[src/rtl/pcie_egress_drain_pkg.sv]
// Shared types and constants for the PCIE egress drain: word layout,
// counter width, FSM encoding, skid entry format and the round-robin helper.
package pcie_egress_drain_pkg;

  localparam int TAMANO_DATOS = 12;
  localparam int CNT_W        = 5;
  localparam int N_PORTS      = 4;
  localparam int PORT_W       = 2;

  // Field positions inside a switch word
  localparam int DEST_LSB  = 8;
  localparam int DEST_MSB  = 9;
  localparam int CLASS_LSB = 10;
  localparam int CLASS_MSB = 11;

  typedef enum logic [1:0] {
    ST_IDLE  = 2'd0,
    ST_DRAIN = 2'd1,
    ST_STALL = 2'd2
  } drain_state_e;

  typedef struct packed {
    logic [PORT_W-1:0]       port;
    logic [TAMANO_DATOS-1:0] data;
  } skid_entry_t;

  // First candidate scanning upward from rr (mod N_PORTS).
  // Returns {found, index}; lower scan distance overrides higher.
  function automatic logic [PORT_W:0] rr_pick(input logic [N_PORTS-1:0] cand,
                                              input logic [PORT_W-1:0]  rr);
    logic [PORT_W:0]   res;
    logic [PORT_W-1:0] p;
    res = '0;
    for (int k = N_PORTS - 1; k >= 0; k--) begin
      p = rr + PORT_W'(k);
      if (cand[p]) begin
        res = {1'b1, p};
      end else begin
        res = res;
      end
    end
    return res;
  endfunction

endpackage

[src/rtl/pcie_egress_drain_if.sv]
// Merged egress stream: one word plus its source port, valid/ready handshake.
interface pcie_egress_drain_if;
  import pcie_egress_drain_pkg::*;

  logic [TAMANO_DATOS-1:0] out_data;
  logic [PORT_W-1:0]       out_port;
  logic                    out_valid;
  logic                    out_ready;

  modport master (output out_data, output out_port, output out_valid, input out_ready);
  modport slave  (input out_data, input out_port, input out_valid, output out_ready);

endinterface

[src/rtl/pcie_egress_drain_skid_buf.sv]
// Two-entry {port,data} FIFO between the FIFO read path and the merged
// output stream. Head stays put until it is accepted downstream.
module egress_skid_buf
  import pcie_egress_drain_pkg::*;
(
  input  logic        clk,
  input  logic        reset,
  input  logic        push,
  input  skid_entry_t push_entry,
  input  logic        ready,
  output logic        valid,
  output skid_entry_t head,
  output logic [1:0]  occ
);

  skid_entry_t mem_r [2];
  logic        wr_ptr_r;
  logic        rd_ptr_r;
  logic [1:0]  occ_r;
  logic [1:0]  occ_nxt_s;
  logic        deq_s;

  assign valid = (occ_r != 2'd0);
  assign head  = mem_r[rd_ptr_r];
  assign occ   = occ_r;
  assign deq_s = valid && ready;

  // Occupancy update; simultaneous push and dequeue leave it unchanged
  always_comb begin
    occ_nxt_s = occ_r;
    case ({push, deq_s})
      2'b10:   occ_nxt_s = occ_r + 2'd1;
      2'b01:   occ_nxt_s = occ_r - 2'd1;
      default: occ_nxt_s = occ_r;
    endcase
  end

  // Storage and pointers
  always_ff @(posedge clk) begin
    if (reset) begin
      mem_r[0] <= '0;
      mem_r[1] <= '0;
      wr_ptr_r <= 1'b0;
      rd_ptr_r <= 1'b0;
      occ_r    <= 2'd0;
    end else begin
      if (push) begin
        mem_r[wr_ptr_r] <= push_entry;
        wr_ptr_r        <= ~wr_ptr_r;
      end
      if (deq_s) begin
        rd_ptr_r <= ~rd_ptr_r;
      end
      occ_r <= occ_nxt_s;
    end
  end

  egress_skid_buf_chk u_chk (
    .clk   (clk),
    .reset (reset),
    .push  (push),
    .occ   (occ_r)
  );

endmodule

// Overflow guard: the credit rule upstream must keep a capture away from a full buffer.
module egress_skid_buf_chk (
  input logic       clk,
  input logic       reset,
  input logic       push,
  input logic [1:0] occ
);

  a_no_overflow: assert property (@(posedge clk) disable iff (reset) !(push && (occ == 2'd2)));

endmodule

[src/rtl/pcie_egress_drain.sv]
// Consumer end of the 4-port switch egress: round-robin pops of fifo4..fifo7,
// merge through a 2-entry skid buffer, per-port pop counters readable in idle.
module pcie_egress_drain
  import pcie_egress_drain_pkg::*;
(
  input  logic                    clk,
  input  logic                    reset,
  input  logic [N_PORTS-1:0]      empty,
  input  logic [TAMANO_DATOS-1:0] data_in0,
  input  logic [TAMANO_DATOS-1:0] data_in1,
  input  logic [TAMANO_DATOS-1:0] data_in2,
  input  logic [TAMANO_DATOS-1:0] data_in3,
  output logic [N_PORTS-1:0]      pop,
  pcie_egress_drain_if.master     out_if,
  input  logic                    req,
  input  logic [PORT_W-1:0]       idx,
  output logic [CNT_W-1:0]        cnt_data,
  output logic                    cnt_valid,
  output logic                    idle
);

  drain_state_e            state_r, state_nxt_s;
  logic [PORT_W-1:0]       rr_r;
  logic                    inflight_vld_r;
  logic [PORT_W-1:0]       inflight_port_r;
  logic [CNT_W-1:0]        cnt_r [N_PORTS];
  logic [CNT_W-1:0]        cnt_data_r;
  logic                    cnt_valid_r;
  logic [PORT_W:0]         pick_s;
  logic                    credit_s;
  logic                    idle_cond_s;
  logic [N_PORTS-1:0]      pop_s;
  logic                    idle_s;
  logic                    pop_fire_s;
  logic [PORT_W-1:0]       grant_s;
  logic [TAMANO_DATOS-1:0] cap_data_s;
  logic [1:0]              occ_s;
  skid_entry_t             cap_entry_s;
  skid_entry_t             head_s;
  logic                    head_vld_s;

  assign pop        = pop_s;
  assign idle       = idle_s;
  assign cnt_data   = cnt_data_r;
  assign cnt_valid  = cnt_valid_r;
  assign pop_fire_s = |pop_s;
  assign grant_s    = pick_s[PORT_W-1:0];

  // Arbitration candidate and credit: never more than two words owed to the buffer
  always_comb begin
    pick_s      = rr_pick(~empty, rr_r);
    credit_s    = (({1'b0, occ_s} + {2'b00, inflight_vld_r}) < 3'd2);
    idle_cond_s = (&empty) && (occ_s == 2'd0) && !inflight_vld_r;
  end

  // FSM state register
  always_ff @(posedge clk) begin
    if (reset) begin
      state_r <= ST_IDLE;
    end else begin
      state_r <= state_nxt_s;
    end
  end

  // FSM next state
  always_comb begin
    state_nxt_s = state_r;
    case (state_r)
      ST_IDLE: begin
        if (!(&empty)) state_nxt_s = ST_DRAIN;
        else           state_nxt_s = ST_IDLE;
      end
      ST_DRAIN: begin
        if ((occ_s == 2'd2) && !out_if.out_ready) state_nxt_s = ST_STALL;
        else if (idle_cond_s)                     state_nxt_s = ST_IDLE;
        else                                      state_nxt_s = ST_DRAIN;
      end
      ST_STALL: begin
        if (out_if.out_ready) state_nxt_s = ST_DRAIN;
        else                  state_nxt_s = ST_STALL;
      end
      default: state_nxt_s = ST_IDLE;
    endcase
  end

  // FSM outputs: one-hot pop only while draining with credit and a candidate
  always_comb begin
    pop_s  = '0;
    idle_s = 1'b0;
    case (state_r)
      ST_IDLE: idle_s = 1'b1;
      ST_DRAIN: begin
        if (credit_s && pick_s[PORT_W]) pop_s = {{(N_PORTS-1){1'b0}}, 1'b1} << grant_s;
        else                            pop_s = '0;
      end
      ST_STALL: pop_s = '0;
      default:  idle_s = 1'b0;
    endcase
  end

  // Round-robin pointer and the one-cycle FIFO read latency tracker
  always_ff @(posedge clk) begin
    if (reset) begin
      rr_r            <= '0;
      inflight_vld_r  <= 1'b0;
      inflight_port_r <= '0;
    end else begin
      inflight_vld_r  <= pop_fire_s;
      inflight_port_r <= grant_s;
      if (pop_fire_s) begin
        rr_r <= grant_s + 2'd1;
      end
    end
  end

  // Select the word returned by the port popped last cycle
  always_comb begin
    case (inflight_port_r)
      2'd0:    cap_data_s = data_in0;
      2'd1:    cap_data_s = data_in1;
      2'd2:    cap_data_s = data_in2;
      default: cap_data_s = data_in3;
    endcase
    cap_entry_s = '{port: inflight_port_r, data: cap_data_s};
  end

  egress_skid_buf u_skid (
    .clk        (clk),
    .reset      (reset),
    .push       (inflight_vld_r),
    .push_entry (cap_entry_s),
    .ready      (out_if.out_ready),
    .valid      (head_vld_s),
    .head       (head_s),
    .occ        (occ_s)
  );

  assign out_if.out_valid = head_vld_s;
  assign out_if.out_data  = head_s.data;
  assign out_if.out_port  = head_s.port;

  // Per-port pop counters, counted at issue and wrapping naturally
  always_ff @(posedge clk) begin
    if (reset) begin
      for (int i = 0; i < N_PORTS; i++) cnt_r[i] <= '0;
    end else if (pop_fire_s) begin
      cnt_r[grant_s] <= cnt_r[grant_s] + CNT_W'(1);
    end
  end

  // Counter read port: only honoured while idle, strobe lasts one cycle
  always_ff @(posedge clk) begin
    if (reset) begin
      cnt_valid_r <= 1'b0;
      cnt_data_r  <= '0;
    end else begin
      cnt_valid_r <= req && idle_s;
      if (req && idle_s) begin
        cnt_data_r <= cnt_r[idx];
      end
    end
  end

endmodule
[src/flat_wrapper.sv]
// flat-port wrapper written by rule: the top's interface ports become plain ports
module pcie_egress_drain_flat import pcie_egress_drain_pkg::*;
  (clk, reset, empty, data_in0, data_in1, data_in2, data_in3, pop, req, idx, cnt_data, cnt_valid, idle, out_if_out_data, out_if_out_port, out_if_out_valid, out_if_out_ready);
  pcie_egress_drain_if out_if_i ();
  input  logic clk;
  input  logic reset;
  input  logic [N_PORTS-1:0] empty;
  input  logic [TAMANO_DATOS-1:0] data_in0;
  input  logic [TAMANO_DATOS-1:0] data_in1;
  input  logic [TAMANO_DATOS-1:0] data_in2;
  input  logic [TAMANO_DATOS-1:0] data_in3;
  output logic [N_PORTS-1:0] pop;
  input  logic req;
  input  logic [PORT_W-1:0] idx;
  output logic [CNT_W-1:0] cnt_data;
  output logic cnt_valid;
  output logic idle;
  output wire logic [$bits(out_if_i.out_data)-1:0] out_if_out_data;
  output wire logic [$bits(out_if_i.out_port)-1:0] out_if_out_port;
  output wire logic [$bits(out_if_i.out_valid)-1:0] out_if_out_valid;
  input wire logic [$bits(out_if_i.out_ready)-1:0] out_if_out_ready;
  assign out_if_out_data = out_if_i.out_data;
  assign out_if_out_port = out_if_i.out_port;
  assign out_if_out_valid = out_if_i.out_valid;
  assign out_if_i.out_ready = out_if_out_ready;
  pcie_egress_drain u_core (.clk(clk), .reset(reset), .empty(empty), .data_in0(data_in0), .data_in1(data_in1), .data_in2(data_in2), .data_in3(data_in3), .pop(pop), .out_if(out_if_i), .req(req), .idx(idx), .cnt_data(cnt_data), .cnt_valid(cnt_valid), .idle(idle));
endmodule
[config.mk]
export PLATFORM = ihp-sg13g2
export DESIGN_NAME = pcie_egress_drain_flat
export DESIGN_NICKNAME = d
export VERILOG_FILES = /design/src/rtl/pcie_egress_drain_pkg.sv /design/src/rtl/pcie_egress_drain_if.sv /design/src/rtl/pcie_egress_drain_skid_buf.sv /design/src/rtl/pcie_egress_drain.sv /design/src/flat_wrapper.sv
export SDC_FILE = /design/constraint.sdc
export NUM_CORES = 1
export LEC_CHECK = 0
export BUFFER_PORTS_ARGS = -buffer_cell sg13g2_buf_1
export CAP_MARGIN = 30
export CORE_UTILIZATION = 50
export CTS_CLUSTER_DIAMETER = 150
export CTS_CLUSTER_SIZE = 7
export DETAILED_ROUTE_END_ITERATION = 6
export PLACE_DENSITY = 0.75
export SLEW_MARGIN = 5
export SYNTH_ARGS = -nofsm -noshare
export SYNTH_HDL_FRONTEND = slang
export SYNTH_SLANG_ARGS = --single-unit
export TNS_END_PERCENT = 50
[constraint.sdc]
create_clock -name clk -period 1.83 [get_ports clk]
set_clock_uncertainty 0.1 [all_clocks]
set_input_delay 0.0915 -clock clk [delete_from_list [all_inputs] [get_ports clk]]
set_output_delay 0.0915 -clock clk [all_outputs]
set_load 0.03 [all_outputs]
[ihp-sg13g2_excerpts/config.mk]
# From ihp-sg13g2/config.mk (excerpt)
# A value set with ?= is a default, which the design's own settings replace.
export DONT_USE_CELLS += \
sg13g2_lgcp_1 \
sg13g2_sighold \
sg13g2_slgcp_1 \
sg13g2_dfrbp_2
export IO_PLACER_V ?= Metal2
export IO_PLACER_H ?= Metal3
export CORE_MARGIN ?= 17.5
export PLACE_DENSITY ?= 0.65
export MIN_ROUTING_LAYER    ?= Metal2
export MAX_ROUTING_LAYER    ?= Metal5
[ihp-sg13g2_excerpts/tech.lef]
# From ihp-sg13g2/lef/sg13g2_tech.lef (excerpt)
LAYER Metal1
  TYPE ROUTING ;
  DIRECTION HORIZONTAL ;
  PITCH 0.42 ;
  WIDTH 0.16 ;
END Metal1
LAYER Metal2
  TYPE ROUTING ;
  DIRECTION VERTICAL ;
  PITCH 0.48 ;
  WIDTH 0.20 ;
END Metal2
LAYER Metal3
  TYPE ROUTING ;
  DIRECTION HORIZONTAL ;
  PITCH 0.42 ;
  WIDTH 0.20 ;
END Metal3
LAYER Metal4
  TYPE ROUTING ;
  DIRECTION VERTICAL ;
  PITCH 0.48 ;
  WIDTH 0.20 ;
END Metal4
LAYER Metal5
  TYPE ROUTING ;
  DIRECTION HORIZONTAL ;
  PITCH 0.42 ;
  WIDTH 0.20 ;
END Metal5
# From ihp-sg13g2/lef/sg13g2_stdcell.lef (excerpt)
SITE CoreSite
  CLASS CORE ;
  SIZE 0.48 BY 3.78 ;
END CoreSite
[ihp-sg13g2_excerpts/setRC.tcl]
# From ihp-sg13g2/setRC.tcl (excerpt)
# kohm/um and pF/um, for estimates until the routed wires are extracted.
set_layer_rc -layer Metal2 -resistance 2.53519E-03 -capacitance 1.69121E-04
set_layer_rc -layer Metal3 -resistance 1.54329E-03 -capacitance 1.82832E-04
set_layer_rc -layer Metal4 -resistance 6.31424E-04 -capacitance 1.66454E-04
set_layer_rc -layer Metal5 -resistance 6.84051E-04 -capacitance 8.57431E-05
set_wire_rc -signal -resistance 2.07259E-03 -capacitance 1.73072E-04
set_wire_rc -clock -resistance 2.48603E-03 -capacitance 1.44812E-04
[ihp-sg13g2_excerpts/cells.lib]
/* Excerpt of the cell library that the flow read, with its values unchanged. Cells: for some kinds
   of gate, the type with the most instances after synthesis of the first run. It also covers part
   of the worst setup path after layout of the first run. Delay tables are given for some arcs of
   that path. Where several tables fit an arc's edges, the slowest sets its delay; tables that set
   no delay on this path are left out. Everything else is left out. */
/* ihp-sg13g2/lib/sg13g2_stdcell_typ_1p20V_25C.lib */
library (sg13g2_stdcell_typ_1p20V_25C) {
  delay_model : table_lookup;
  capacitive_load_unit (1,pf);
  leakage_power_unit : "1pW";
  time_unit : "1ns";
  voltage_unit : "1V";
  nom_temperature : 25;
  nom_voltage : 1.2;
  operating_conditions (sg13g2_stdcell_typ_1p20V_25C) {
    process : 1;
    temperature : 25;
    voltage : 1.2;
  }
  lu_table_template (TIMING_DELAY_7x7ds1) {
    variable_1 : input_net_transition;
    variable_2 : total_output_net_capacitance;
  }
  cell (sg13g2_a21oi_1) {
    area : 9.072;
    cell_leakage_power : 114.477;
    pin (Y) {
      direction : "output";
      function : "!((A1*A2)+B1)";
      max_capacitance : 0.3;
    }
    pin (A1) {
      direction : "input";
      capacitance : 0.00301392;
    }
    pin (A2) {
      direction : "input";
      capacitance : 0.00304949;
    }
    pin (B1) {
      direction : "input";
      capacitance : 0.00287829;
    }
  }
  cell (sg13g2_and3_1) {
    area : 12.7008;
    pin (X) {
      direction : "output";
      function : "(A*B*C)";
      max_capacitance : 0.3;
      timing () {
        related_pin : "C";
        timing_sense : positive_unate;
        timing_type : combinational;
        cell_rise (TIMING_DELAY_7x7ds1) {
          index_1 ("0.0186, 0.0966, 0.174, 0.3294, 0.6408, 1.263, 2.5074");
          index_2 ("0.001, 0.0234, 0.039, 0.0648, 0.108, 0.18, 0.3");
          values ( \
            "0.102966, 0.178324, 0.22243, 0.294124, 0.413739, 0.612853, 0.944214", \
            "0.132, 0.208011, 0.252019, 0.323793, 0.443281, 0.642261, 0.973695", \
            "0.152779, 0.230248, 0.274508, 0.346346, 0.466001, 0.665074, 0.997022", \
            "0.18448, 0.264937, 0.309197, 0.381143, 0.500783, 0.699853, 1.03113", \
            "0.230182, 0.31692, 0.361601, 0.433694, 0.553215, 0.752401, 1.08406", \
            "0.288852, 0.39, 0.4359, 0.508476, 0.62829, 0.827051, 1.15799", \
            "0.366046, 0.489932, 0.541633, 0.617824, 0.73948, 0.938305, 1.27002" \
          );
        }
      }
    }
    pin (A) {
      direction : "input";
      capacitance : 0.00253572;
    }
    pin (B) {
      direction : "input";
      capacitance : 0.00251441;
    }
    pin (C) {
      direction : "input";
      capacitance : 0.00252248;
    }
  }
  cell (sg13g2_dfrbpq_1) {
    area : 48.9888;
    cell_leakage_power : 510.516;
    pin (Q) {
      direction : "output";
      function : "IQ";
      max_capacitance : 0.3;
    }
    pin (CLK) {
      direction : "input";
      capacitance : 0.00276968;
    }
    pin (D) {
      direction : "input";
      capacitance : 0.00141962;
    }
    pin (RESET_B) {
      direction : "input";
      capacitance : 0.00508666;
    }
    ff (IQ,IQN) {
      clear : "RESET_B'";
      clocked_on : "CLK";
      next_state : "D";
    }
  }
  cell (sg13g2_mux2_1) {
    area : 18.144;
    pin (X) {
      direction : "output";
      function : "(!S*A0)+(S*A1)";
      max_capacitance : 0.3;
      timing () {
        related_pin : "S";
        timing_sense : negative_unate;
        timing_type : combinational;
        when : "(A0 * !A1)";
        cell_fall (TIMING_DELAY_7x7ds1) {
          index_1 ("0.0186, 0.0966, 0.174, 0.3294, 0.6408, 1.263, 2.5074");
          index_2 ("0.001, 0.0234, 0.039, 0.0648, 0.108, 0.18, 0.3");
          values ( \
            "0.138607, 0.204684, 0.240811, 0.299048, 0.395457, 0.555442, 0.821987", \
            "0.171992, 0.237997, 0.274246, 0.332492, 0.428918, 0.58914, 0.855724", \
            "0.193266, 0.259153, 0.295551, 0.353757, 0.450214, 0.610351, 0.876965", \
            "0.223782, 0.289763, 0.326061, 0.384371, 0.480781, 0.640974, 0.90745", \
            "0.268417, 0.334422, 0.370815, 0.429111, 0.525507, 0.685743, 0.952196", \
            "0.330238, 0.396961, 0.433315, 0.491585, 0.588106, 0.748273, 1.01484", \
            "0.412935, 0.481315, 0.517845, 0.576458, 0.672935, 0.833431, 1.0999" \
          );
        }
      }
    }
    pin (A0) {
      direction : "input";
      capacitance : 0.00278055;
    }
    pin (A1) {
      direction : "input";
      capacitance : 0.00288461;
    }
    pin (S) {
      direction : "input";
      capacitance : 0.00505031;
    }
  }
  cell (sg13g2_nand2_1) {
    area : 7.2576;
    cell_leakage_power : 81.2456;
    pin (Y) {
      direction : "output";
      function : "!(A*B)";
      max_capacitance : 0.3;
    }
    pin (A) {
      direction : "input";
      capacitance : 0.00288593;
    }
    pin (B) {
      direction : "input";
      capacitance : 0.00297812;
    }
  }
  cell (sg13g2_nand3_1) {
    area : 9.072;
    pin (Y) {
      direction : "output";
      function : "!(A*B*C)";
      max_capacitance : 0.3;
      timing () {
        related_pin : "A";
        timing_sense : negative_unate;
        timing_type : combinational;
        cell_rise (TIMING_DELAY_7x7ds1) {
          index_1 ("0.0186, 0.0966, 0.174, 0.3294, 0.6408, 1.263, 2.5074");
          index_2 ("0.001, 0.0234, 0.039, 0.0648, 0.108, 0.18, 0.3");
          values ( \
            "0.0256186, 0.0893872, 0.132626, 0.204086, 0.323584, 0.523091, 0.854981", \
            "0.0492942, 0.132368, 0.176997, 0.248766, 0.368561, 0.568178, 0.900278", \
            "0.0610425, 0.166523, 0.216295, 0.290763, 0.410918, 0.610094, 0.942383", \
            "0.0764684, 0.219743, 0.282208, 0.3685, 0.496372, 0.6983, 1.03041", \
            "0.093772, 0.296743, 0.380926, 0.493789, 0.64748, 0.868578, 1.20932", \
            "0.109851, 0.394886, 0.516224, 0.669968, 0.874703, 1.14801, 1.53438", \
            "0.116703, 0.512206, 0.685813, 0.909425, 1.19502, 1.56868, 2.06045" \
          );
        }
      }
    }
    pin (A) {
      direction : "input";
      capacitance : 0.00287977;
    }
    pin (B) {
      direction : "input";
      capacitance : 0.00300949;
    }
    pin (C) {
      direction : "input";
      capacitance : 0.00297917;
    }
  }
}
Word-level counts from Yosys, hierarchy flattened --
Memories as Yosys holds them, arrays and structs flattened. A register that Yosys moved wholly into a read port is not among the register bits. Index checks and enable logic that the tools add are counted.
Operators by class: equal/unequal tests 7, add/subtract/negate cells 8, bitwise gates (word level) 3, mux-type cells 38, shift-type cells 1, reductions and logical operators 17, $lt $le $gt $ge 5
Operators with widths (count):
- $pmux 12 s3 | 1
- $mux 1 | 20
- $mux 14 | 1
- $reduce_or 14->1 | 1
- $lt 2x3->1 const B | 4
- $mux 3 | 4
- $bmux 1 s2 | 4
- $eq 2x2->1 const B | 4
- $mux 4 | 2
- $add 2x1->2 const B | 3
- $eq 2x1->1 const B | 3
- $logic_and 1x1->1 | 6
- $logic_not 2->1 | 3
- $mux 2 | 3
- $pmux 2 s3 | 1
- $add 5x1->5 const B | 1
- $mux 5 | 1
- $reduce_or 5->1 | 1
- $add 2x2->2 const B | 2
- $not 4->4 | 1
- $pmux 2 s2 | 1
- $reduce_and 4->1 | 1
- $reduce_bool 2->1 | 2
- $reduce_or 4->1 | 1
- other kinds (6) | 8
Word-level totals: memories 2, bits in registers 12, input port bits 58, word-level logic and storage cells 89, output and inout bits 26, RAM bits 48
Memory list:
- u_core.u_skid.mem_r | words 2, width 14, rd ports 1, clocked after Yosys merged registers in 1, wr ports 2, RTL line pcie_egress_drain_skid_buf.sv:16 | skid_entry_t mem_r [2];
- u_core.cnt_r | words 4, width 5, rd ports 2, clocked after Yosys merged registers in 1, wr ports 4, RTL line pcie_egress_drain.sv:26 | logic [CNT_W-1:0] cnt_r [N_PORTS];

Logic depth before layout (Yosys ltp) --
Gate-level depths: netlist of the first run.
word-level depth 16, depth in mapped cells 9, gate-level depth less buffers 7

Cells and area by module --
From an unflattened synthesis of the first run, not the netlist that was laid out.
Second synthesis, totals: cell total of the unflattened synthesis 356, area total of the unflattened synthesis 6689.7 sq um
By module, submodules not included:
- pcie_egress_drain | cells an instance 190, instances 1, seq. area each 1616.6 sq um, area an instance 3683.2 sq um
- egress_skid_buf | cells an instance 166, instances 1, seq. area each 1616.6 sq um, area an instance 3006.5 sq um

Worst setup path before layout of the first run --
No wires, ideal clock.
kind reg-to-reg, start point register u_core.rr_r[0], end point memory u_core.cnt_r[1][4], setup time 122 ps, required time 1608 ps, arrival time 1415 ps, clock period less this slack 1637 ps, path buffers 1, setup slack 193 ps, stages on the path, launching flop included 9, path through dfrbpq_1 o21ai_1 a21oi_2 nand2b_2 buf_8 mux4_1 nand4_1 nor4_2 mux2_1
RTL lines:
- start: declaration | RTL line pcie_egress_drain.sv:23 | logic [PORT_W-1:0] rr_r;
- start signal: assignment | RTL line pcie_egress_drain.sv:111 | rr_r <= grant_s + 2'd1;
- end: declaration | RTL line pcie_egress_drain.sv:26

Final worst setup path of the first run --
start point register u_core.rr_r[1], end point output pop[2]
On the way: cells in the longest elaborated chain, start to end 10, elaborated cells on any way between the ends 19, classes of those cells add/sub: 3; shift: 1; mux: 14; reduce/logical: 1
RTL lines:
- $add 2x2->2 | RTL line pcie_egress_drain_pkg.sv:35 | p = rr + PORT_W'(k);
- $bmux 1 s2 | RTL line pcie_egress_drain_pkg.sv:36 | if (cand[p]) begin
- $mux 1 (not written as such) | RTL line pcie_egress_drain_pkg.sv:36
- $mux 3 (3 in a row) | RTL line pcie_egress_drain_pkg.sv:36
- $mux 3 * | RTL line pcie_egress_drain_pkg.sv:36
- $shl 1x2->4 / $logic_and 1x1->1 (equally long branches) | RTL line pcie_egress_drain.sv:93 | if (credit_s && pick_s[PORT_W]) pop_s = {{(N_PORTS-1){1'b0}}, 1'b1} << grant_s;
- $mux 4 * | RTL line pcie_egress_drain.sv:93
- $mux 4 * | RTL line pcie_egress_drain.sv:90 | case (state_r)
- end: declaration | RTL line flat_wrapper.sv:12 | output logic [N_PORTS-1:0] pop;
Mark *: on every way between the ends. The rest lies on a longest branch, timed or not. The select of a mux whose other input is x is not followed.

Cells and area after synthesis of the first run, for the excerpt's cell types --
Cells by type:
- dfrbpq_1 | count 66, area of all instances 3233.3 sq um
- nand2_1 | count 43, area of all instances 312.1 sq um
- a21oi_1 | count 36, area of all instances 326.6 sq um
- mux2_1 | count 31, area of all instances 562.5 sq um
- nand3_1 | count 4, area of all instances 36.3 sq um
- and3_1 | count 2, area of all instances 25.4 sq um
- other types (26) | count 163, area of all instances 2099.2 sq um
- all cells | count 345, area of all instances 6595.3 sq um

Cell delays on the worst setup path of the routed design of the first run --
Extracted parasitics: loads include the wires, and delays are computed at the effective capacitance, not at the whole load.
Start of the path: kind reg-to-output, launch clock arrival 0.3326 ns
Arc by arc:
- dfrbpq_1 | timing arc CLK -> Q, edge in and out rise -> rise, wire delay to the input 0.0000 ns, input transition 0.0331 ns, load capacitance 0.0258 pF, arc delay 0.2352 ns, output arrival 0.5679 ns
- mux2_1 | timing arc S -> X, edge in and out rise -> fall, wire delay to the input 0.0003 ns, input transition 0.1107 ns, load capacitance 0.0028 pF, arc delay 0.1812 ns, output arrival 0.7494 ns
- or2_1 | timing arc B -> X, edge in and out fall -> fall, wire delay to the input 0.0000 ns, input transition 0.0354 ns, load capacitance 0.0036 pF, arc delay 0.1003 ns, output arrival 0.8497 ns
- nand3_1 | timing arc A -> Y, edge in and out fall -> rise, wire delay to the input 0.0000 ns, input transition 0.0294 ns, load capacitance 0.0090 pF, arc delay 0.0527 ns, output arrival 0.9024 ns
- buf_2 | timing arc A -> X, edge in and out rise -> rise, wire delay to the input 0.0001 ns, input transition 0.0603 ns, load capacitance 0.0473 pF, arc delay 0.1470 ns, output arrival 1.0496 ns
- and3_1 | timing arc C -> X, edge in and out rise -> rise, wire delay to the input 0.0005 ns, input transition 0.1031 ns, load capacitance 0.0185 pF, arc delay 0.1933 ns, output arrival 1.2433 ns
- buf_1 | timing arc A -> X, edge in and out rise -> rise, wire delay to the input 0.0001 ns, input transition 0.0939 ns, load capacitance 0.0284 pF, arc delay 0.1619 ns, output arrival 1.4053 ns
- buf_2 | timing arc A -> X, edge in and out rise -> rise, wire delay to the input 0.0003 ns, input transition 0.1218 ns, load capacitance 0.0327 pF, arc delay 0.1508 ns, output arrival 1.5564 ns
End of the path: arrival time 1.5568 ns, required time 1.6385 ns, setup slack 0.0817 ns

==> metrics.md, run 1 <==
| Metric | Value |
|---|---|
| Compound-Gate Fraction of Synth Area | 0.07812 |
| Final WL | 12.46 mm |
| Max Fclk | 572.0 MHz |
| Final setup viols | 0 |
| Switching pwr | 0.6853 mW |
| Starting density of the core | 0.5091 |
| RSZ-0062 raised after global routing | no |
| Placed cells | 494 |
| Max H-tree Level | 4 |
| Worst Path Arrival | 1.56 ns |
| Slew HR | 0.8222 |
| DRT iter0 DRCs | 144 |
| Simple-Gate Fraction of Synth Area | 0.1761 |
| Area growth, synth to finish | 25.23% |
| Largest net degree at the start of global routing | 17 |
| Critical path type | flop to primary output |
| Final Hold Fails | 0 |
| Boundary Pins | 84 |
| Mean Syn Cell Area | 19.12 µm² |
| Critical Path End Type | primary output |
| Total clock buffers created by CTS | 17 |
| Share of the clock period used by the worst path | 0.9553 |
| MaxCap Viol Count | 0 |
| Core area | 12950 µm² |
| WL Metal4 | 259 µm |
| CP max-delay cell | dfrbpq_1 |
| Avg Vias per Cell | 5.568 |
| Number of synthesized register bits | 66 |
| Seq pwr share | 0.575 |
| Die X | 149.9 µm |
| VDD IR max | 6.565 mV |
| XOR/XNOR Fraction of Synth Area | 0.01321 |
| CP delay by family, top | buffers and inverters |
| Number of global-route vias before repair | 3055 |
| DP Worst Slack | 0.05109 ns |
| Post-route DRC | 0 |
| Grt total ovfl | 0 |
| P_leak | 336.1 nW |
| Bufs and invs on worst path | 3 |
| Final ANT Viol Nets | 0 |
| Gr busiest metal | Metal2 |
| CP peak stage delay | 0.24 ns |
| CTS tree | built |
| Max-fanout violation count | 1 |
| Initial antenna violation count | 0 |
| Final std cells w/o fill | 532 |
| Count of different cell masters after synthesis | 32 |
| CTS clk-pin slew, worst paths | 0.03 ns |
| Clk Latency, worst-skew pair | 0.33 ns |
| First-pass GRT wire length | 20.35 mm |
| Hold crit path type | input port to flop |
| Failing checks | max-fanout violations |
| Yosys warnings | 1 |
| Setup slack, reg-to-reg | 0.16 ns |
| Cell Area, Synth | 6595 µm² |
| Sink Count | 66 |
| Cells after Synth | 345 |
| Clock network fraction of total power | 0.305 |
| Rows | 30 |
| Metal3 WL post-DR | 5.213 mm |
| Hold slack | 0.01633 ns |
| HPWL after DPL | 9.721 mm |
| Slew Limit Fails | 0 |
| Total Routing Usage GR | 0.08143 |
| GR Layer Usage Metal2 | 0.2156 |
| Die footprint | 22460 µm² |
| Most used cell, CP | buf_2 |
| Slew of the pin with the lowest slew margin | 0.4458 ns |
| Multiplexer area fraction after synthesis | 0.2066 |
| Fin worst setup slack | 0.08172 ns |
| GR Util Metal4 | 0.0002067 |
| Status | finished with violations |
| Root Buffer | buf_4 |
| Ratio of cells with drive above 1 in the final layout | 0.06203 |
| Port Buffers | 83 |
| PwrDens | 438.6 nW/µm² |
| Final Wtd Congestion | 0.4736 |
| Clock buffer depth | 2 |
| GR Metal3 Demand/Resource | 0.1207 |
| WL/cell | 23.43 µm |
| Setup_tns | 0 ns |
| Via count | 2962 |
| DRT Metal2 WL | 6.990 mm |
| Critical-path cell list | mux2_1, or2_1, nand3_1, buf_2, and3_1, buf_1, buf_2 |
| Setup crit start kind | flop |
| First-pass iteration count of the detailed router | 4 |
| Register area share after synthesis | 0.4902 |
| Sw Share | 0.1892 |
| Critical Path RT | 1.64 ns |
| Internal Power | 2.937 mW |
| Minimum clock period | 1.748 ns |
| Chip height | 149.9 µm |
| CP max FO | 8 |
| Overall power | 3.622 mW |
| Most common flop cell mapped by yosys | dfrbpq_1 |
| Largest family of logic cells by synthesized area | multiplexers |
| Ant diodes | 0 |
| Nets | 578 |
| Comb power frac | 0.120 |
| Tap Cells | 0 |
==> layout make-up <==
class | instances | area (µm²)
clock buffers | 17 | 391.9
clock inverters | 14 | 76.20
fillers | 649 | 4696
inverters | 4 | 21.77
multi-input cells | 248 | 3137
flip-flops and latches | 66 | 3233
tie cells | 66 | 479.0
repair buffers | 117 | 919.9
==> final timing paths <==
kind,startpoint,cells past startpoint,end
hold / removal,data_in0[8],4,u_core.u_skid.mem_r[0][8]
setup reg to reg,u_core.rr_r[1],9,u_core.cnt_r[0][2]
setup / recovery,u_core.rr_r[1],7,pop[2]
hold reg to reg,u_core.cnt_data[1],2,u_core.cnt_data[1]
==> metrics by stage <==
stage          area [µm²]    util
6_report             8259  0.6375
5_1_grt              8259  0.6375
4_1_cts              8196  0.6326
3_5_place_dp         7669  0.5920
3_3_place_gp         7669  0.5920
2_1_floorplan        7067       -
==> cells by family (layout without fill, tap and decap cells) <==
logic type             after synthesis  after routing
buffers and inverters               30            152
AND/OR/NAND/NOR                    134            134
AO/OA/AOI/OAI                       56             56
multiplexers                        52             52
XOR/XNOR                             6              6
flip-flops                          66             66
other                                1             66
==> synthesized netlist by cell type (2+ instances only) <==
| library cell | count | area (µm²) |
|---|---|---|
| dfrbpq_1 | 66 | 3233 |
| nand2_1 | 43 | 312.1 |
| a21oi_1 | 36 | 326.6 |
| mux2_1 | 31 | 562.5 |
| nor2_1 | 29 | 210.5 |
| nor2b_1 | 25 | 226.8 |
| buf_1 | 24 | 174.2 |
| mux4_1 | 21 | 800.2 |
| o21ai_1 | 18 | 163.3 |
| nor3_1 | 7 | 63.50 |
| nand2b_1 | 5 | 45.36 |
| and2_1 | 4 | 36.29 |
| inv_1 | 4 | 21.77 |
| nand3_1 | 4 | 36.29 |
| xor2_1 | 4 | 58.06 |
| or3_1 | 3 | 38.10 |
| and3_1 | 2 | 25.40 |
| nand2b_2 | 2 | 29.03 |
| nor3_2 | 2 | 32.66 |
| or2_1 | 2 | 18.14 |
| xnor2_1 | 2 | 29.03 |
==> placed cells by master, fill, tap and decap left out, drive strengths merged <==
cell	count
a21oi	37
dfrbpq	66
nand2	43
or3	3
or2	2
inv	18
and4	1
xor2	4
nor2b	25
a22oi	1
and3	2
buf	129
nor2	29
tiehi	66
mux4	21
nor4	2
mux2	31
nand3b	1
nor3	9
nand3	4
xnor2	2
nand2b	7
o21ai	18
or4	1
and2	4
dlygate4sd3	5
nand4	1
==> state kept, by name (all words and copies together) (netlist names), named ones only <==
register                count
u_core.rr_r                 2
u_core.u_skid.occ           2
u_core.u_skid.wr_ptr_r      1
u_core.u_skid.rd_ptr_r      1
u_core.inflight_port_r      2
u_core.u_skid.mem_r        28
u_core.inflight_vld_r       1
u_core.cnt_r               20
u_core.cnt_data             5
u_core.cnt_valid            1
u_core.state_r              2
==> worst reg2reg max path, stage by stage, from the launching register on <==
cell and delay [ns]:
dfrbpq_1 0.24, mux2_1 0.18, or2_1 0.10, nand3_1 0.05, buf_1 0.15, mux4_1 0.17
buf_1 0.14, nand2_1 0.07, xor2_1 0.21, a21oi_1 0.12
==> power by group through the flow <==
stage / combinational, mW / clock (mW) / sequential, mW
after floorplan: 0.327 / 0 / 2.09
after global placement: 0.408 / 0 / 2.10
after detailed placement: 0.418 / 0 / 2.10
after CTS: 0.425 / 1.12 / 2.08
after global routing: 0.474 / 1.19 / 2.09
final: 0.435 / 1.10 / 2.08
==> what timing repair did <==
| action | 4_1_cts | 5_1_grt |
|---|---|---|
| pin swaps | 0 | 1 |
| hold buffers | 3 | 2 |
| gates resized for setup | 1 | 4 |
| endpoints found under the hold margin | 14 | 1 |
| endpoints found under the setup margin | 4 | 7 |
| setup buffers | 1 | 1 |
==> per-layer routing <==
metal / part of all wire / vias to the layer above
Metal2: 0.56 / 1314
Metal5: 0 / -
Metal4: 0.021 / 0
Metal3: 0.42 / 65
Metal1: - / 1583
Note: power is estimated with default switching activity, not from simulation.
==> run 2: changes to the inputs <==
- MAX_ROUTING_LAYER: not set -> Metal4
==> metrics.md, run 2 (synthesis gave the netlist of run 1 again) <==
| Metric | Value |
|---|---|
| Rows | 30 (unchanged) |
| Grt total ovfl | 0 (unchanged) |
| Most used cell, CP | buf_2 (unchanged) |
| First-pass iteration count of the detailed router | 4 (unchanged) |
| Max reg flops | 28 (unchanged) |
| Commonest non-fill, non-tap cell in the layout | buf_1 (unchanged) |
| Max H-tree Level | 4 (unchanged) |
| Final setup viols | 0 (unchanged) |
| Slew Limit Fails | 0 (unchanged) |
| Area taken by multi-input logic gates | 3137 µm² (unchanged) |
| Die footprint | 22460 µm² (unchanged) |
| Switching pwr | 0.6876 mW (was 0.6853 mW) |
| Area growth, synth to finish | 25.23% (unchanged) |
| Minimum clock period | 1.746 ns (was 1.748 ns) |
| CP peak stage delay | 0.23 ns (was 0.24 ns) |
| Internal Power | 2.937 mW (about the same) |
| Final ANT Viol Nets | 0 (unchanged) |
| CP max-delay cell | dfrbpq_1 (unchanged) |
| Reg with most FFs | u_core.u_skid.mem_r (unchanged) |
| Ant diodes | 0 (unchanged) |
| Avg Vias per Cell | 5.543 (was 5.568) |
| MaxCap Viol Count | 0 (unchanged) |
| Final WL | 12.53 mm (was 12.46 mm) |
| Core area | 12950 µm² (unchanged) |
| Critical Path End Type | primary output (unchanged) |
| Clock buffer depth | 2 (unchanged) |
| Sink Count | 66 (unchanged) |
| Final Util | 0.6375 (unchanged) |
| FF+latch area | 3233 µm² (unchanged) |
| Critical-path cell list | mux2_1, or2_1, nand3_1, buf_2, and3_1, buf_1, buf_2 (unchanged) |
| VDD IR max | 6.578 mV (was 6.565 mV) |
| Post-route DRC | 0 (unchanged) |
| HPWL after DPL | 9.721 mm (unchanged) |
| Starting density of the core | 0.5091 (unchanged) |
| Critical path type | flop to primary output (unchanged) |
| Hold slack | 0.01506 ns (was 0.01633 ns) |
| Max-fanout violation count | 1 (unchanged) |
| CP max FO | 8 (unchanged) |
| Critical Path RT | 1.64 ns (about the same) |
| Largest net degree at the start of global routing | 17 (unchanged) |
| Total Routing Usage GR | 0.1127 (was 0.08143) |
| Max Fclk | 572.9 MHz (was 572.0 MHz) |
| Via count | 2949 (was 2962) |
| Sw Share | 0.1897 (was 0.1892) |
| Final Wtd Congestion | 0.5939 (was 0.4736) |
| CTS clk-pin slew, worst paths | 0.03 ns (about the same) |
| Tap Cells | 0 (unchanged) |
| Port Buffers | 83 (unchanged) |
| Hold crit path type | input port to flop (unchanged) |
| WL/cell | 23.55 µm (was 23.43 µm) |
| Status | finished with violations (unchanged) |
| P_leak | 336.1 nW (unchanged) |
| Root Buffer | buf_4 (unchanged) |
| Ratio of cells with drive above 1 in the final layout | 0.06203 (unchanged) |
| Initial antenna violation count | 0 (unchanged) |
| Chip height | 149.9 µm (unchanged) |
| Setup_tns | 0 ns (unchanged) |
| First-pass GRT wire length | 20.38 mm (was 20.35 mm) |
| Boundary Pins | 84 (unchanged) |
| Clock network fraction of total power | 0.305 (about the same) |
| Slew of the pin with the lowest slew margin | 0.4504 ns (was 0.4458 ns) |
| Final Hold Fails | 0 (unchanged) |
| Failing checks | max-fanout violations (unchanged) |
| RSZ-0062 raised after global routing | no (unchanged) |
| Filler cells | 649 (unchanged) |
| Seq pwr share | 0.575 (about the same) |
| Setup crit start kind | flop (unchanged) |
| Clk Latency, worst-skew pair | 0.34 ns (was 0.33 ns) |
| Nets | 578 (unchanged) |
| Share of the clock period used by the worst path | 0.9539 (was 0.9553) |
| Total clock buffers created by CTS | 17 (unchanged) |
| Number of global-route vias before repair | 3084 (was 3055) |
| Slew HR | 0.8204 (was 0.8222) |
| Die X | 149.9 µm (unchanged) |
| DRT iter0 DRCs | 156 (was 144) |
| PwrDens | 438.9 nW/µm² (was 438.6 nW/µm²) |
| CTS tree | built (unchanged) |
| Comb power frac | 0.120 (about the same) |
| Most frequent cells in the layout | buf_1, dfrbpq_1, tiehi (unchanged) |
| Worst Path Arrival | 1.55 ns (was 1.56 ns) |
[run 2: area by class of cell]
class	count	share of cell area
clock buffers	17	0.04745
clock inverters	14	0.009227
inverters	4	0.002636
multi-input cells	248	0.3798
flip-flops and latches	66	0.3915
tie cells	66	0.05800
repair buffers	117	0.1114
[run 2: worst paths after layout]
check | cells after the start | startpoint | end | slack, ns
setup / recovery | 7 | u_core.rr_r[1] | pop[2] | 0.08
setup reg to reg | 9 | u_core.rr_r[1] | u_core.cnt_r[0][2] | 0.17
hold / removal | 4 | data_in0[8] | u_core.u_skid.mem_r[0][8] | 0.02
hold reg to reg | 2 | u_core.cnt_data[1] | u_core.cnt_data[1] | 0.20
[run 2: repair_timing]
action / in CTS / in global routing
hold buffers: 3 / 2
setup buffers: 1 / 1
hold endpoints to repair: 14 / 1
pin swaps: 0 / 1
gates resized for setup: 1 / 4
endpoints found under the setup margin: 4 / 7
cloned: 0 / 0
[run 2: metal layers]
metal	vias up	routed length, µm	track usage
Metal3	46	5258	0.1207
Metal2	1319	7044	0.2148
Metal1	1584	-	-
Metal5	-	0	-
Metal4	0	224	0.0002067
[run 2: worst max-delay path: cells and delay by family, from the launching register on]
family	cells	cell delay [ns]
buf+inv	3	0.46
flops	1	0.23
mux	1	0.18
simple gates	3	0.34
[run 2: power by group through the flow]
stage          Combinational (mW)  Clock [mW]  Sequential, mW
6_report                    0.435        1.11            2.08
5_1_grt                     0.474        1.19            2.09
4_1_cts                     0.425        1.12            2.08
3_5_place_dp                0.418           0            2.10
3_3_place_gp                0.408           0            2.10
2_1_floorplan               0.327           0            2.09
[run 2: stage by stage]
step / cells / power (mW) / setup slack [ns] / area [µm²]
after global placement: 494 / 2.509 / 0.1400 / 7669
after CTS: 529 / 3.634 / 0.02921 / 8196
final: 532 / 3.625 / 0.08437 / 8259
after global routing: 532 / 3.755 / 0.009843 / 8259
after detailed placement: 494 / 2.522 / 0.05109 / 7669
after floorplan: 410 / 2.413 / 0.1927 / 7067
==> run 3: changes to the inputs <==
- clock period: 1.83 -> 2.09 ns (I/O delays scaled with it)
==> metrics.md, run 3 (synthesis gave the netlist of run 1 again) <==
| Metric | Value |
|---|---|
| Max Fclk | 518.8 MHz |
| Share of the clock period used by the worst path | 0.9222 |
| First-pass GRT wire length | 19.00 mm (was 20.38 mm) |
| Avg Vias per Cell | 5.365 (was 5.543) |
| Sink Count | 66 (unchanged) |
| Core area | 12950 µm² (unchanged) |
| Critical Path RT | 2.21 ns (was 1.64 ns) |
| Setup_tns | 0 ns (unchanged) |
| Clock buffer depth | 2 (unchanged) |
| VDD IR max | 8.927 mV (was 6.578 mV) |
| Via count | 2838 (was 2949) |
| CTS resizes | 0 (was 1) |
| CTS tree | built (unchanged) |
| Total clock buffers created by CTS | 17 (unchanged) |
| Final Wtd Congestion | 0.5886 (was 0.5939) |
| Minimum clock period | 1.927 ns |
| Failing checks | max-fanout violations (unchanged) |
| Root Buffer | buf_4 (unchanged) |
| Largest net degree at the start of global routing | 17 (unchanged) |
| Max H-tree Level | 4 (unchanged) |
| Post-route cell area | 8192 µm² (was 8259 µm²) |
| Final setup viols | 0 (unchanged) |
| P_leak | 340.0 nW (was 336.1 nW) |
| Port Buffers | 83 (unchanged) |
| DRT iter0 DRCs | 150 (was 156) |
| Critical Path End Type | flop (was primary output) |
| Starting density of the core | 0.5091 (unchanged) |
| Initial antenna violation count | 0 (unchanged) |
| Commonest non-fill, non-tap cell in the layout | buf_1 (unchanged) |
| Slew Limit Fails | 0 (unchanged) |
| Critical path type | flop to flop (was flop to primary output) |
| Die footprint | 22460 µm² (unchanged) |
| Status | finished with violations (unchanged) |
| Ant diodes | 0 (unchanged) |
| CTS clk-pin slew, worst paths | 0.03 ns (about the same) |
| Max reg flops | 28 (unchanged) |
| Nets | 575 (was 578) |
| Slew of the pin with the lowest slew margin | 0.3646 ns (was 0.4504 ns) |
| Setup crit start kind | flop (unchanged) |
| Chip height | 149.9 µm (unchanged) |
| RSZ-0062 raised after global routing | no (unchanged) |
| Slew HR | 0.8546 (was 0.8204) |
| Final Util | 0.6324 (was 0.6375) |
| Ratio of cells with drive above 1 in the final layout | 0.04915 (was 0.06203) |
| Final Hold Fails | 0 (unchanged) |
| HPWL after DPL | 9.438 mm (was 9.721 mm) |
| Final WL | 11.99 mm (was 12.53 mm) |
| Worst Path Arrival | 2.04 ns (was 1.55 ns) |
| Boundary Pins | 84 (unchanged) |
| Total Routing Usage GR | 0.1043 (was 0.1127) |
| Post-route DRC | 0 (unchanged) |
| Max-fanout violation count | 1 (unchanged) |
| Hold crit path type | input port to flop (unchanged) |
| Reg with most FFs | u_core.u_skid.mem_r (unchanged) |
| Area growth, synth to finish | 24.21% (was 25.23%) |
| Tap Cells | 0 (unchanged) |
| CP max FO | 8 (unchanged) |
| First-pass iteration count of the detailed router | 4 (unchanged) |
| Rows | 30 (unchanged) |
| Die X | 149.9 µm (unchanged) |
| Number of global-route vias before repair | 2944 (was 3084) |
| Dpl cell area | 7646 µm² (was 7669 µm²) |
| WL/cell | 22.66 µm (was 23.55 µm) |
| Clk Latency, worst-skew pair | 0.33 ns (was 0.34 ns) |
| MaxCap Viol Count | 0 (unchanged) |
| Grt total ovfl | 0 (unchanged) |
| Final ANT Viol Nets | 0 (unchanged) |
| PwrDens | 386.2 nW/µm² (was 438.9 nW/µm²) |
| Most frequent cells in the layout | buf_1, dfrbpq_1, tiehi (unchanged) |
run 3: cell types whose count changed in the layout (fill, tap and decap cells not counted):
cell / delta
buf_2: -5
buf_1: +5
buf_4: -1
nor4_2: -1
nor4_1: +1
dlygate4sd3_1: -2
run 3: worst max-delay path, stage by stage, from the launching register on:
cell and delay, ns:
dfrbpq_1 0.20, o21ai_1 0.16, a21oi_2 0.06, nand2b_2 0.21, mux4_1 0.35, nand4_1 0.36, nor4_2 0.18, mux2_1 0.19
run 3: what timing repair did:
item,4_1_cts,5_1_grt
hold buffers,3,0
setup endpoints to repair,0,2
setup buffers,0,3
endpoints found under the hold margin,9,0
run 3: cell type report:
type | instances | area (µm²)
clock buffers | 17 | 391.9
clock inverters | 14 | 76.20
fillers | 646 | 4763
inverters | 4 | 21.77
multi-input cells | 248 | 3126
flip-flops and latches | 66 | 3233
tie cells | 66 | 479.0
repair buffers | 114 | 863.7
run 3: worst paths after layout:
kind / from / endpoint / slack (ns) / depth (start not counted)
worst min-delay path: data_in0[8] / u_core.u_skid.mem_r[0][8] / 0.04 / 4
worst min register to register: u_core.u_skid.mem_r[0][9] / u_core.u_skid.mem_r[0][9] / 0.20 / 2
worst max-delay path: u_core.rr_r[0] / u_core.cnt_r[1][4] / 0.16 / 7
worst max register to register: u_core.rr_r[0] / u_core.cnt_r[1][4] / 0.16 / 7
run 3: where the power goes:
| group | total [mW] | internal, mW | switching [mW] |
|---|---|---|---|
| combinational | 0.374 | 0.183 | 0.191 |
| sequential | 1.82 | 1.79 | 0.0356 |
| clock | 0.965 | 0.596 | 0.369 |
| total | 3.16 | 2.57 | 0.595 |
run 3: per-stage QoR:
stage / setup WS (ns) / hold WS [ns] / total power, mW / instances
after floorplan: 0.4527 / 0.06322 / 2.113 / 410
after global placement: 0.2001 / 0.1851 / 2.197 / 492
after detailed placement: 0.1177 / 0.1909 / 2.206 / 492
after CTS: 0.09332 / 0.02726 / 3.175 / 526
after global routing: 0.03266 / 0.02138 / 3.286 / 529
final: 0.1626 / 0.04018 / 3.164 / 529
run 3: metal layers:
layer   wire length (µm)  global-route usage  vias to the layer above  share of wire
Metal2              6843              0.1972                     1240           0.57
Metal5                 0                   -                        -              0
Metal1                 -                   -                     1570              -
Metal4               114                   0                        0         0.0095
Metal3              5028              0.1131                       28           0.42
